## src/rtl/pow_decoder_seq.sv

```systemverilog
// pow_decoder_seq: sequential exponent-to-one-hot decoder (2^in_pow).
// A WIDTH-bit register is seeded with 1 and shifted left once per clock,
// counted down from in_pow. Exponents that do not fit in WIDTH bits are
// flagged through out_err with an all-zero result.
//
//   state | meaning
//   ------+-----------------------------------------------------------
//   IDLE  | waiting for a request, in_ready high
//   SHIFT | shifting the one-hot bit towards position in_pow
//   DONE  | result presented with out_valid, held until out_ready
module pow_decoder_seq #(
    parameter int WIDTH = 8,
    parameter int EXP_W = 4
) (
    input  logic             clk,
    input  logic             rst_n,
    input  logic             in_valid,
    output logic             in_ready,
    input  logic [EXP_W-1:0] in_pow,
    output logic             out_valid,
    input  logic             out_ready,
    output logic [WIDTH-1:0] out_num,
    output logic             out_err
);

    localparam logic [1:0] IDLE  = 2'd0;
    localparam logic [1:0] SHIFT = 2'd1;
    localparam logic [1:0] DONE  = 2'd2;

    // One extra bit so WIDTH == 2**EXP_W is representable and the compare is exact.
    localparam logic [EXP_W:0] WIDTH_C = (EXP_W + 1)'(WIDTH);

    logic [1:0]       state;
    logic [WIDTH-1:0] shreg;
    logic [WIDTH-1:0] num_q;
    logic [EXP_W-1:0] cnt;
    logic             err;
    logic             err_q;
    logic             out_of_range;
    logic [WIDTH-1:0] shreg_next;

    assign out_of_range = ({1'b0, in_pow} >= WIDTH_C);
    assign shreg_next   = {shreg[WIDTH-2:0], 1'b0};

    assign in_ready  = (state == IDLE);
    assign out_valid = (state == DONE);
    assign out_num   = num_q;
    assign out_err   = err_q;

    // Handshake FSM, shifter, down-counter and the held output registers.
    always_ff @(posedge clk or negedge rst_n) begin
        if (!rst_n) begin
            state <= IDLE;
            shreg <= '0;
            cnt   <= '0;
            err   <= 1'b0;
            num_q <= '0;
            err_q <= 1'b0;
        end else begin
            case (state)
                IDLE: begin
                    if (in_valid) begin
                        if (out_of_range) begin
                            shreg <= '0;
                            err   <= 1'b1;
                            num_q <= '0;
                            err_q <= 1'b1;
                            state <= DONE;
                        end else if (in_pow == '0) begin
                            shreg <= WIDTH'(1);
                            err   <= 1'b0;
                            num_q <= WIDTH'(1);
                            err_q <= 1'b0;
                            state <= DONE;
                        end else begin
                            shreg <= WIDTH'(1);
                            cnt   <= in_pow;
                            err   <= 1'b0;
                            state <= SHIFT;
                        end
                    end
                end
                SHIFT: begin
                    shreg <= shreg_next;
                    cnt   <= cnt - EXP_W'(1);
                    // Outputs only change when a new result is published.
                    if (cnt == EXP_W'(1)) begin
                        num_q <= shreg_next;
                        err_q <= err;
                        state <= DONE;
                    end
                end
                DONE: begin
                    if (out_ready) begin
                        state <= IDLE;
                    end
                end
                default: begin
                    state <= IDLE;
                end
            endcase
        end
    end

endmodule

```

## config.mk

```make
export PLATFORM = ihp-sg13g2
export DESIGN_NAME = pow_decoder_seq
export DESIGN_NICKNAME = d
export VERILOG_FILES = /design/src/rtl/pow_decoder_seq.sv
export SDC_FILE = /design/constraint.sdc
export NUM_CORES = 1
export LEC_CHECK = 0
export CAP_MARGIN = 30
export CORE_ASPECT_RATIO = 1.25
export CORE_UTILIZATION = 28
export DETAILED_ROUTE_END_ITERATION = 8
export DONT_BUFFER_PORTS = 1
export PLACE_DENSITY_LB_ADDON = 0.08
export SYNTH_ARGS = -nofsm -noshare
export SYNTH_HDL_FRONTEND = slang
export SYNTH_SLANG_ARGS = --single-unit
```

## constraint.sdc

```tcl
create_clock -name clk -period 1.2 [get_ports clk]
set_input_delay 0.24 -clock clk [delete_from_list [all_inputs] [get_ports clk]]
set_output_delay 0.24 -clock clk [all_outputs]
set_load 0.05 [all_outputs]
```

## ihp-sg13g2_excerpts/config.mk

```make
# Excerpt of ihp-sg13g2/config.mk
# A value set with ?= is a default, which the design's own settings replace.
export DONT_USE_CELLS += \
sg13g2_lgcp_1 \
sg13g2_sighold \
sg13g2_slgcp_1 \
sg13g2_dfrbp_2
export IO_PLACER_V ?= Metal2
export IO_PLACER_H ?= Metal3
export MIN_ROUTING_LAYER    ?= Metal2
export MAX_ROUTING_LAYER    ?= Metal5
```

## ihp-sg13g2_excerpts/tech.lef

```lef
# Excerpt of ihp-sg13g2/lef/sg13g2_tech.lef
LAYER Metal1
  TYPE ROUTING ;
  DIRECTION HORIZONTAL ;
  PITCH 0.42 ;
  WIDTH 0.16 ;
END Metal1
LAYER Metal2
  TYPE ROUTING ;
  DIRECTION VERTICAL ;
  PITCH 0.48 ;
  WIDTH 0.20 ;
END Metal2
LAYER Metal3
  TYPE ROUTING ;
  DIRECTION HORIZONTAL ;
  PITCH 0.42 ;
  WIDTH 0.20 ;
END Metal3
LAYER Metal4
  TYPE ROUTING ;
  DIRECTION VERTICAL ;
  PITCH 0.48 ;
  WIDTH 0.20 ;
END Metal4
LAYER Metal5
  TYPE ROUTING ;
  DIRECTION HORIZONTAL ;
  PITCH 0.42 ;
  WIDTH 0.20 ;
END Metal5
# Excerpt of ihp-sg13g2/lef/sg13g2_stdcell.lef
SITE CoreSite
  CLASS CORE ;
  SIZE 0.48 BY 3.78 ;
END CoreSite
```

## ihp-sg13g2_excerpts/setRC.tcl

```tcl
# Excerpt of ihp-sg13g2/setRC.tcl
# Resistance in kohm and capacitance in pF, per um of wire. Final timing uses extracted values instead.
set_layer_rc -layer Metal2 -resistance 2.53519E-03 -capacitance 1.69121E-04
set_layer_rc -layer Metal3 -resistance 1.54329E-03 -capacitance 1.82832E-04
set_layer_rc -layer Metal4 -resistance 6.31424E-04 -capacitance 1.66454E-04
set_layer_rc -layer Metal5 -resistance 6.84051E-04 -capacitance 8.57431E-05
set_wire_rc -signal -resistance 2.07259E-03 -capacitance 1.73072E-04
set_wire_rc -clock -resistance 2.48603E-03 -capacitance 1.44812E-04
```

## ihp-sg13g2_excerpts/cells.lib

```liberty
/* An excerpt, not the whole library; the values are those that the flow read. Cells: for some kinds
   of gate, the type with the most instances after synthesis. It also covers part of the worst setup
   path after layout. Some of that path's arcs have their delay table, in full. Of an arc's
   conditions, only those that set its delay on the path are kept. The other tables are samples, cut
   to their first index points. Everything else is left out. */
/* ihp-sg13g2/lib/sg13g2_stdcell_typ_1p20V_25C.lib */
library (sg13g2_stdcell_typ_1p20V_25C) {
  delay_model : table_lookup;
  capacitive_load_unit (1,pf);
  leakage_power_unit : "1pW";
  time_unit : "1ns";
  voltage_unit : "1V";
  input_threshold_pct_fall : 50;
  input_threshold_pct_rise : 50;
  nom_temperature : 25;
  nom_voltage : 1.2;
  output_threshold_pct_fall : 50;
  output_threshold_pct_rise : 50;
  slew_lower_threshold_pct_fall : 20;
  slew_lower_threshold_pct_rise : 20;
  slew_upper_threshold_pct_fall : 80;
  slew_upper_threshold_pct_rise : 80;
  operating_conditions (sg13g2_stdcell_typ_1p20V_25C) {
    process : 1;
    temperature : 25;
    voltage : 1.2;
  }
  power_lut_template (POWER_7x7ds1) {
    variable_1 : input_transition_time;
    variable_2 : total_output_net_capacitance;
  }
  lu_table_template (TIMING_DELAY_7x7ds1) {
    variable_1 : input_net_transition;
    variable_2 : total_output_net_capacitance;
  }
  power_lut_template (passive_POWER_7x1ds1) {
    variable_1 : input_transition_time;
  }
  cell (sg13g2_a21o_1) {
    area : 12.7008;
    cell_leakage_power : 158.296;
    pin (X) {
      direction : "output";
      function : "((A1*A2)+B1)";
      timing () {
        related_pin : "B1";
        timing_sense : positive_unate;
        timing_type : combinational;
        when : "(A1 * !A2)";
        cell_rise (TIMING_DELAY_7x7ds1) {
          index_1 ("0.0186, 0.0966, 0.174, 0.3294, 0.6408, 1.263, 2.5074");
          index_2 ("0.001, 0.0234, 0.039, 0.0648, 0.108, 0.18, 0.3");
          values ( \
            "0.0528939, 0.119182, 0.162454, 0.234033, 0.353477, 0.552233, 0.883901", \
            "0.0869486, 0.154797, 0.198204, 0.269648, 0.389098, 0.588219, 0.919637", \
            "0.1082, 0.178382, 0.221807, 0.293328, 0.412742, 0.611809, 0.94361", \
            "0.137853, 0.21279, 0.256154, 0.327663, 0.447181, 0.64617, 0.977618", \
            "0.178423, 0.263195, 0.306937, 0.377996, 0.497731, 0.696729, 1.02797", \
            "0.22932, 0.331993, 0.376173, 0.446838, 0.56613, 0.765371, 1.09687", \
            "0.294517, 0.42102, 0.470715, 0.5439, 0.663556, 0.86313, 1.19448" \
          );
        }
      }
      internal_power () {
        related_pin : "B1";
        rise_power (POWER_7x7ds1) {
          index_1 ("0.0186, 0.0966");
          index_2 ("0.001, 0.0234, 0.039");
          values ( \
            "0.0061412, 0.0065501, 0.00655151", \
            "0.00579136, 0.00613839, 0.00627015" \
          );
        }
      }
    }
    pin (A1) {
      direction : "input";
      capacitance : 0.00271758;
    }
    pin (A2) {
      direction : "input";
      capacitance : 0.00280734;
    }
    pin (B1) {
      direction : "input";
      capacitance : 0.00263163;
    }
  }
  cell (sg13g2_and2_1) {
    area : 9.072;
    cell_leakage_power : 137.61;
    pin (X) {
      direction : "output";
      function : "(A*B)";
    }
    pin (A) {
      direction : "input";
      capacitance : 0.00254256;
    }
    pin (B) {
      direction : "input";
      capacitance : 0.00253612;
    }
  }
  cell (sg13g2_and4_1) {
    area : 14.5152;
    pin (X) {
      direction : "output";
      function : "(A*B*C*D)";
      timing () {
        related_pin : "D";
        timing_sense : positive_unate;
        timing_type : combinational;
        cell_rise (TIMING_DELAY_7x7ds1) {
          index_1 ("0.0186, 0.0966, 0.174, 0.3294, 0.6408, 1.263, 2.5074");
          index_2 ("0.001, 0.0234, 0.039, 0.0648, 0.108, 0.18, 0.3");
          values ( \
            "0.139669, 0.222515, 0.268042, 0.340424, 0.460277, 0.659686, 0.992166", \
            "0.167619, 0.250848, 0.296248, 0.368772, 0.488779, 0.688332, 1.02136", \
            "0.188147, 0.272422, 0.317811, 0.390374, 0.51056, 0.710065, 1.04319", \
            "0.219707, 0.306693, 0.352879, 0.425586, 0.545731, 0.74549, 1.07782", \
            "0.266848, 0.358678, 0.406037, 0.478739, 0.599117, 0.799065, 1.13135", \
            "0.328531, 0.433812, 0.482444, 0.556144, 0.67682, 0.876498, 1.209", \
            "0.406744, 0.535035, 0.590055, 0.667628, 0.790693, 0.991839, 1.32368" \
          );
        }
      }
    }
    pin (A) {
      direction : "input";
      capacitance : 0.00236977;
    }
    pin (B) {
      direction : "input";
      capacitance : 0.00249579;
    }
    pin (C) {
      direction : "input";
      capacitance : 0.00249119;
    }
    pin (D) {
      direction : "input";
      capacitance : 0.00249915;
    }
  }
  cell (sg13g2_dfrbpq_1) {
    area : 48.9888;
    cell_leakage_power : 510.516;
    pin (Q) {
      direction : "output";
      function : "IQ";
      timing () {
        related_pin : "CLK";
        timing_sense : non_unate;
        timing_type : rising_edge;
        cell_rise (TIMING_DELAY_7x7ds1) {
          index_1 ("0.0186, 0.0966, 0.174, 0.3294, 0.6408, 1.263, 2.5074");
          index_2 ("0.001, 0.0234, 0.039, 0.0648, 0.108, 0.18, 0.3");
          values ( \
            "0.156312, 0.221556, 0.264872, 0.336742, 0.456284, 0.655461, 0.98727", \
            "0.193883, 0.259702, 0.303134, 0.374646, 0.494267, 0.693571, 1.02603", \
            "0.219552, 0.28525, 0.328671, 0.400172, 0.519756, 0.718981, 1.05283", \
            "0.258003, 0.323679, 0.367198, 0.438686, 0.558207, 0.75734, 1.0894", \
            "0.313349, 0.378983, 0.422406, 0.494019, 0.613563, 0.812697, 1.14462", \
            "0.389671, 0.455303, 0.498808, 0.570266, 0.689911, 0.889149, 1.22102", \
            "0.492522, 0.55849, 0.601935, 0.673454, 0.793027, 0.992345, 1.32417" \
          );
        }
      }
    }
    pin (CLK) {
      direction : "input";
      capacitance : 0.00276968;
      internal_power () {
        rise_power (passive_POWER_7x1ds1) {
          index_1 ("0.0186, 0.0966");
          values ( \
            "0.0110468, 0.0106605" \
          );
        }
      }
    }
    pin (D) {
      direction : "input";
      capacitance : 0.00141962;
    }
    pin (RESET_B) {
      direction : "input";
      capacitance : 0.00508666;
    }
    ff (IQ,IQN) {
      clear : "RESET_B'";
      clocked_on : "CLK";
      next_state : "D";
    }
  }
  cell (sg13g2_inv_1) {
    area : 5.4432;
    cell_leakage_power : 63.0032;
    pin (Y) {
      direction : "output";
      function : "!(A)";
    }
    pin (A) {
      direction : "input";
      capacitance : 0.00286745;
    }
  }
  cell (sg13g2_o21ai_1) {
    area : 9.072;
    cell_leakage_power : 126.64;
    pin (Y) {
      direction : "output";
      function : "!((A1+A2)*B1)";
    }
    pin (A1) {
      direction : "input";
      capacitance : 0.00337155;
    }
    pin (A2) {
      direction : "input";
      capacitance : 0.0033406;
    }
    pin (B1) {
      direction : "input";
      capacitance : 0.00320963;
    }
  }
}
```

# --- Yosys cells after proc, flatten, opt, wreduce, memory -nomap -nowiden ---
# Cells that the tools add are included.
totals:
  reg_bits: 23
  out_inout_bits: 11
  mem_bits_ro: 0
  in_bits: 8
  word_cells: 49
  n_memories: 0
  latch_bits: 0
  ram_bits: 0
classes:
  n_shift: 0
  n_div: 0
  bitwise: 0
  n_reduce_logical: 8
  n_mul: 0
  n_eq_ne: 9
  n_mux: 24
  addsub: 1
  n_lt_le_gt_ge: 1
ops:
  columns: ["operator", "n"]
  rows:
  - ["2-to-1 mux 8 bit", 4]
  - ["case mux 8 bit (2 select lines)", 1]
  - ["case mux 7 bit (2 select lines)", 1]
  - ["2-to-1 mux 4 bit", 3]
  - ["2-to-1 mux 2 bit", 5]
  - ["!= test 2 bit (second input constant)", 4]
  - ["case mux 4 bit (2 select lines)", 1]
  - ["AND reduction 4 bit", 2]
  - ["2-to-1 mux 7 bit", 1]
  - ["2-to-1 mux 1 bit", 6]
  - ["case mux 2 bit (3 select lines)", 1]
  - ["== test 4 x 1 -> 1 bit (second input constant)", 1]
  - ["greater-or-equal comparator 4 bit (second input constant)", 1]
  - ["zero test 4 bit", 1]
  - ["AND reduction 2 bit", 2]
  - ["subtractor 4 x 1 -> 4 bit (second input constant)", 1]
  - ["!= test 3 x 1 -> 1 bit (second input constant)", 1]
  - ["AND reduction 3 bit", 1]
  - ["== test 2 x 1 -> 1 bit (second input constant)", 1]
  - ["== test 2 bit (second input constant)", 1]
  - ["zero test 2 bit", 1]
  - ["!= test 2 x 1 -> 1 bit (second input constant)", 1]
  - ["case mux 1 bit (2 select lines)", 1]
  - ["nonzero test 2 bit", 1]

# --- Longest topological paths before layout ---
logic_depth:
  word_depth: 5
  mapped_depth: 5
  ltp_nobuf: 4

# --- Least setup slack after synthesis ---
# Ideal clock, no wire load.
synth_timing:
  path_type: "register to register"
  from: "register state[0]"
  to: "register err_q, in the netlist out_err"
  synth_period_minus_slack_ps: 1138
  path_stages_with_launch: 5
  t_required_ps: 1079
  path_slack_ps: 62
  n_path_buf: 0
  arrival_ps: 1017
  setup_ps: 121
  cell_sequence: "dfrbpq_1 nor2_1 and2_1 a21oi_2 mux2_1"
synth_between:
  elab_chain_len: 3
  word_cells_on_any_way: 8
  cone_classes: "eq/ne (4); mux (1); reduce/logical (3)"
synth_rtl:
  columns: ["element", "line_no", "source"]
  rows:
  - ["start: declaration", "33", "logic [1:0] state;"]
  - ["start signal: assignment", "53", "state <= IDLE;"]
  - ["start signal: assignment", "68", "state <= DONE;"]
  - ["start signal: assignment", "74", "state <= DONE;"]
  - ["zero test 2 bit (*)", null, null]
  - ["named net in_ready", "18", "output logic in_ready,"]
  - ["!= test 3 x 1 -> 1 bit (no source line) (tied with other cells)", null, null]
  - ["AND reduction 4 bit (no source line)", null, null]
  - ["end signal: assignment", "89", "err_q <= err;"]
  - ["end: declaration", "38", "logic err_q;"]
# Mark *: on every way through the listed nets, which the timed path passes. The rest lies on a longest branch.
# A chain may end at the register's enable or synchronous reset.

# --- Worst setup path after layout ---
layout_timing:
  from: "register state[0]"
  to: "register num_q[5], in the netlist out_num[5]"
layout_between:
  elab_chain_len: 3
  word_cells_on_any_way: 8
  cone_classes: "eq/ne (4); mux (1); reduce/logical (3)"
layout_rtl:
  columns: ["element", "line_no", "source"]
  rows:
  - ["== test 2 x 1 -> 1 bit or zero test 2 bit (tied branches)", "60", "case (state)"]
  - ["!= test 2 bit (no source line) (tied with other cells)", null, null]
  - ["AND reduction 4 bit (no source line)", null, null]
  - ["end signal: assignment", "88", "num_q <= shreg_next;"]
  - ["end: declaration", "35", "logic [WIDTH-1:0] num_q;"]
# Parallel ways exist; a longest one is shown, timed or not.

# --- Cells and area after synthesis, for the excerpt's cell types ---
synth_cells_by_type:
  columns: ["lib_cell", "n", "total_area_um2"]
  rows:
  - ["dfrbpq_1", 23, 1126.7]
  - ["inv_1", 11, 59.9]
  - ["a21o_1", 9, 114.3]
  - ["and2_1", 8, 72.6]
  - ["o21ai_1", 6, 54.4]
  - ["and4_1", 1, 14.5]
  - ["other types (16)", 47, 507.7]
  - ["all cells", 105, 1950.2]

# --- Slew, load and delay along the final worst setup path ---
# Extracted parasitics: loads include the wires, and delays are computed at the effective capacitance, not at the whole load.
layout_path_start:
  path_type: "register to register"
  launch_clock_arrival_ns: 0.1909
layout_path_arcs:
  columns: ["lib_cell", "arc", "edges", "wire_delay_in_ns", "input_transition_ns", "fanout", "load_cap_pF", "arc_delay_ns"]
  rows:
  - ["dfrbpq_1", "CLK -> Q", "rise -> rise", 0.0000, 0.0457, 8, 0.0338, 0.2635]
  - ["nor2b_2", "B_N -> Y", "rise -> rise", 0.0003, 0.1423, 2, 0.0068, 0.1487]
  - ["and4_1", "D -> X", "rise -> rise", 0.0000, 0.0559, 2, 0.0102, 0.1869]
  - ["buf_1", "A -> X", "rise -> rise", 0.0001, 0.0653, 7, 0.0307, 0.1556]
  - ["and2_1", "B -> X", "rise -> rise", 0.0007, 0.1310, 1, 0.0041, 0.1208]
  - ["a21o_1", "B1 -> X", "rise -> rise", 0.0000, 0.0324, 1, 0.0030, 0.0649]
layout_capture:
  arrival_ns: 1.1326
  t_required_ns: 1.2730
  path_slack_ns: 0.1405

==> impl_metrics.ini <==
[clocking]
cts_setup_buffers = 0
htree_num_levels = 2
cts_inserted_buffers = 5
post_cts.resized_instances = 0
ctsRootBufferMaster = sg13g2_buf_4
clock_tree_from_tritoncts = built
clkSinkCount = 23
clock_pin_transition_on_the_worst_setup_and_hold_timing_paths_ps = 50
cts_hold_repair.buffers = 0
worst_skew_pair.late_latency_ps = 190
ctsLongestPathBuffers = 2

[die]
design.portCount = 19
floorplan.rows = 24
horizontal_die_dimension_um = 110
die_area_um2 = 14100
initial_utilization_pct = 29.1
tapcell.inserted = 0
fp.dieH_um = 128
fp.coreArea_um2 = 6710

[finish]
design.final.nets = 124
layout-area-overhead-vs-synth_pct = 4.84
finalInstanceArea_um2 = 2040
postLayoutCoreUtil_pct = 30.5
proportion_of_layout_cells_with_a_drive_suffix_above_1_pct = 7.83
diodes = 0

[timing]
highest_achievable_clock_rate_mhz = 944
slew_headroom_pct = 87.2
drv_fanout = 0
final_worst_hold_slack_ps = 146
grt_setup_unrepaired = no
finalSetupViolCount = 0
finalHoldViolCount = 0
max_slew.worst_pin.slew_ps = 321
fin_tns_setup_ps = 0
clock_skew_ps = 3.87
timing.final.max_slew_violations = 0
fin_crit_sh_pct = 88.3
period_needed_ps = 1060

[logic_synthesis]
synth-seq-area-share_pct = 57.8
synth.lib_cells_used.distinct = 22
synth.top_cells.by_count = sg13g2_dfrbpq_1 (23), sg13g2_inv_1 (11), sg13g2_a21o_1 (9)
post-synth-top-count-cell = sg13g2_dfrbpq_1
synth-compound-area-share_pct = 15.7
synth_comb_area_leader = simple AND/OR/NAND/NOR gates
post_synth_main_area_contributors = sg13g2_dfrbpq_1 (58%), sg13g2_a21o_1 (5.9%), sg13g2_mux2_1 (4.7%)
mappedNetlistNets = 113
synth_top_cell_by_area = sg13g2_dfrbpq_1
postSynthCellCount = 105
postSynth.topFlopCell = sg13g2_dfrbpq_1
synth_area_um2 = 1950
synth-seq-cells = 23
post_synth_mux_area_share_pct = 4.65
post_synth_xor_area_fraction_pct = 0
postSynthAreaPerCell_um2 = 18.6
synth-warning-count = 1
synthDominantCellAreaShare_pct = 57.8
yosys.area_share.simple_pct = 16.8

[route]
route.metal3.wl_mm = 1.37
drcViolationCount = 0
routed-via-count = 737
wirelength_metal2_mm = 1.87
routed_length_per_instance_um = 28.4
detail_route.wirelength_mm = 3.27
detail_route.first_pass.iterations = 4
route.antenna.remaining_nets = 0
dr.first_iter.drc_count = 25
vias_per_cell = 6.41
metal4_length_um = 18

[pwr]
vdd.ir_drop.worst_v = 0.00569
leakage_nw = 294
power.total_mw = 2.55
power_density_nw_per_um2 = 1250

[status]
run_status = finished, final reports clean

[global_route]
number_of_antenna_violations_at_the_first_check_in_global_routing = 0
global_route.overflow_total = 0
grt_max_degree = 24
grt_pass1_wl_mm = 5.43
track_usage_pct = 3.63
first_global_vias = 816

[placed_design]
port_buffers = 0
dp_hpwl_mm = 2.36
global_placement_routability_congestion = 0.463
placed_cell_area_um2 = 1970

[worst_setup_path]
worst-path-max-fanout = 8
crit_path_start_kind = flop
critical_path.endpoint_type = flop
required_ps = 1270
worst-setup-path-type = reg2reg
critPathArrivalTime_ps = 1130

[min_path]
worst_hold_path_type = in2async

[run]
cap_viol_max_count = 0
## per-layer routing
metal	part of all wire, %	GRT usage, %
Metal5	0	0
Metal4	0.55	0
Metal2	57	9.98
Metal3	42	5.26
## registers in the layout, summed over array words and instances (netlist names)
name,flops
cnt,4
err,1
out_err,1
out_num,8
shreg,7
state,2
## cell usage in the layout (no fill, tap or decap), drive strengths merged, types with 3 or more instances in the layout
master	Yosys	routed
nor2	5	5
and2	8	8
a21oi	5	5
inv	11	12
mux2	5	5
nor3	3	3
nand2b	4	4
nor2b	4	4
nand2	4	4
dfrbpq	23	23
o21ai	6	6
buf	3	12
a21o	9	9
a22oi	8	8
## metrics by stage
step | setup slack (ps) | std cells
after detailed placement | 153 | 109
after global routing | 46.7 | 115
after global placement | 191 | 109
after CTS | 70.5 | 115
after floorplan | 61.8 | 105
final | 140 | 115
## worst max-delay path, stage by stage (launching register included)
cell and delay, ps:
sg13g2_dfrbpq_1 260, sg13g2_nor2b_2 150, sg13g2_and4_1 190, sg13g2_buf_1 160
sg13g2_and2_1 120, sg13g2_a21o_1 60
## final timing paths
kind	slack, ps	cells past startpoint	to	startpoint
min in group clk	170	1	err	in_pow[3]
min	150	0	state[0]	rst_n
max	140	5	out_num[5]	state[0]
max reg2reg	140	5	out_num[5]	state[0]
max in group asynchronous	1030	0	out_num[2]	rst_n
min reg2reg	300	2	shreg[6]	shreg[6]
## kinds of logic (layout without fill, tap and decap cells)
logic type             after synthesis  count (layout)
AND/OR/NAND/NOR                     35              35
multiplexers                         5               5
AO/OA/AOI/OAI                       28              28
buffers and inverters               14              24
flip-flops                          23              23
## report_power, final
| part | total (mW) | internal (mW) | switching, mW |
|---|---|---|---|
| logic | 0.593 | 0.269 | 0.324 |
| clock network | 0.326 | 0.156 | 0.169 |
| registers | 1.63 | 1.38 | 0.249 |
| total | 2.55 | 1.81 | 0.742 |
## layout make-up
class	instances	area [um2]
inverters	11	59.9
multi-input cells	68	726
fillers	467	4660
flip-flops and latches	23	1130
clock inverters	1	5.44
clock buffers	5	72.6
repair buffers	7	54.4
(Power assumes the default switching activity.)
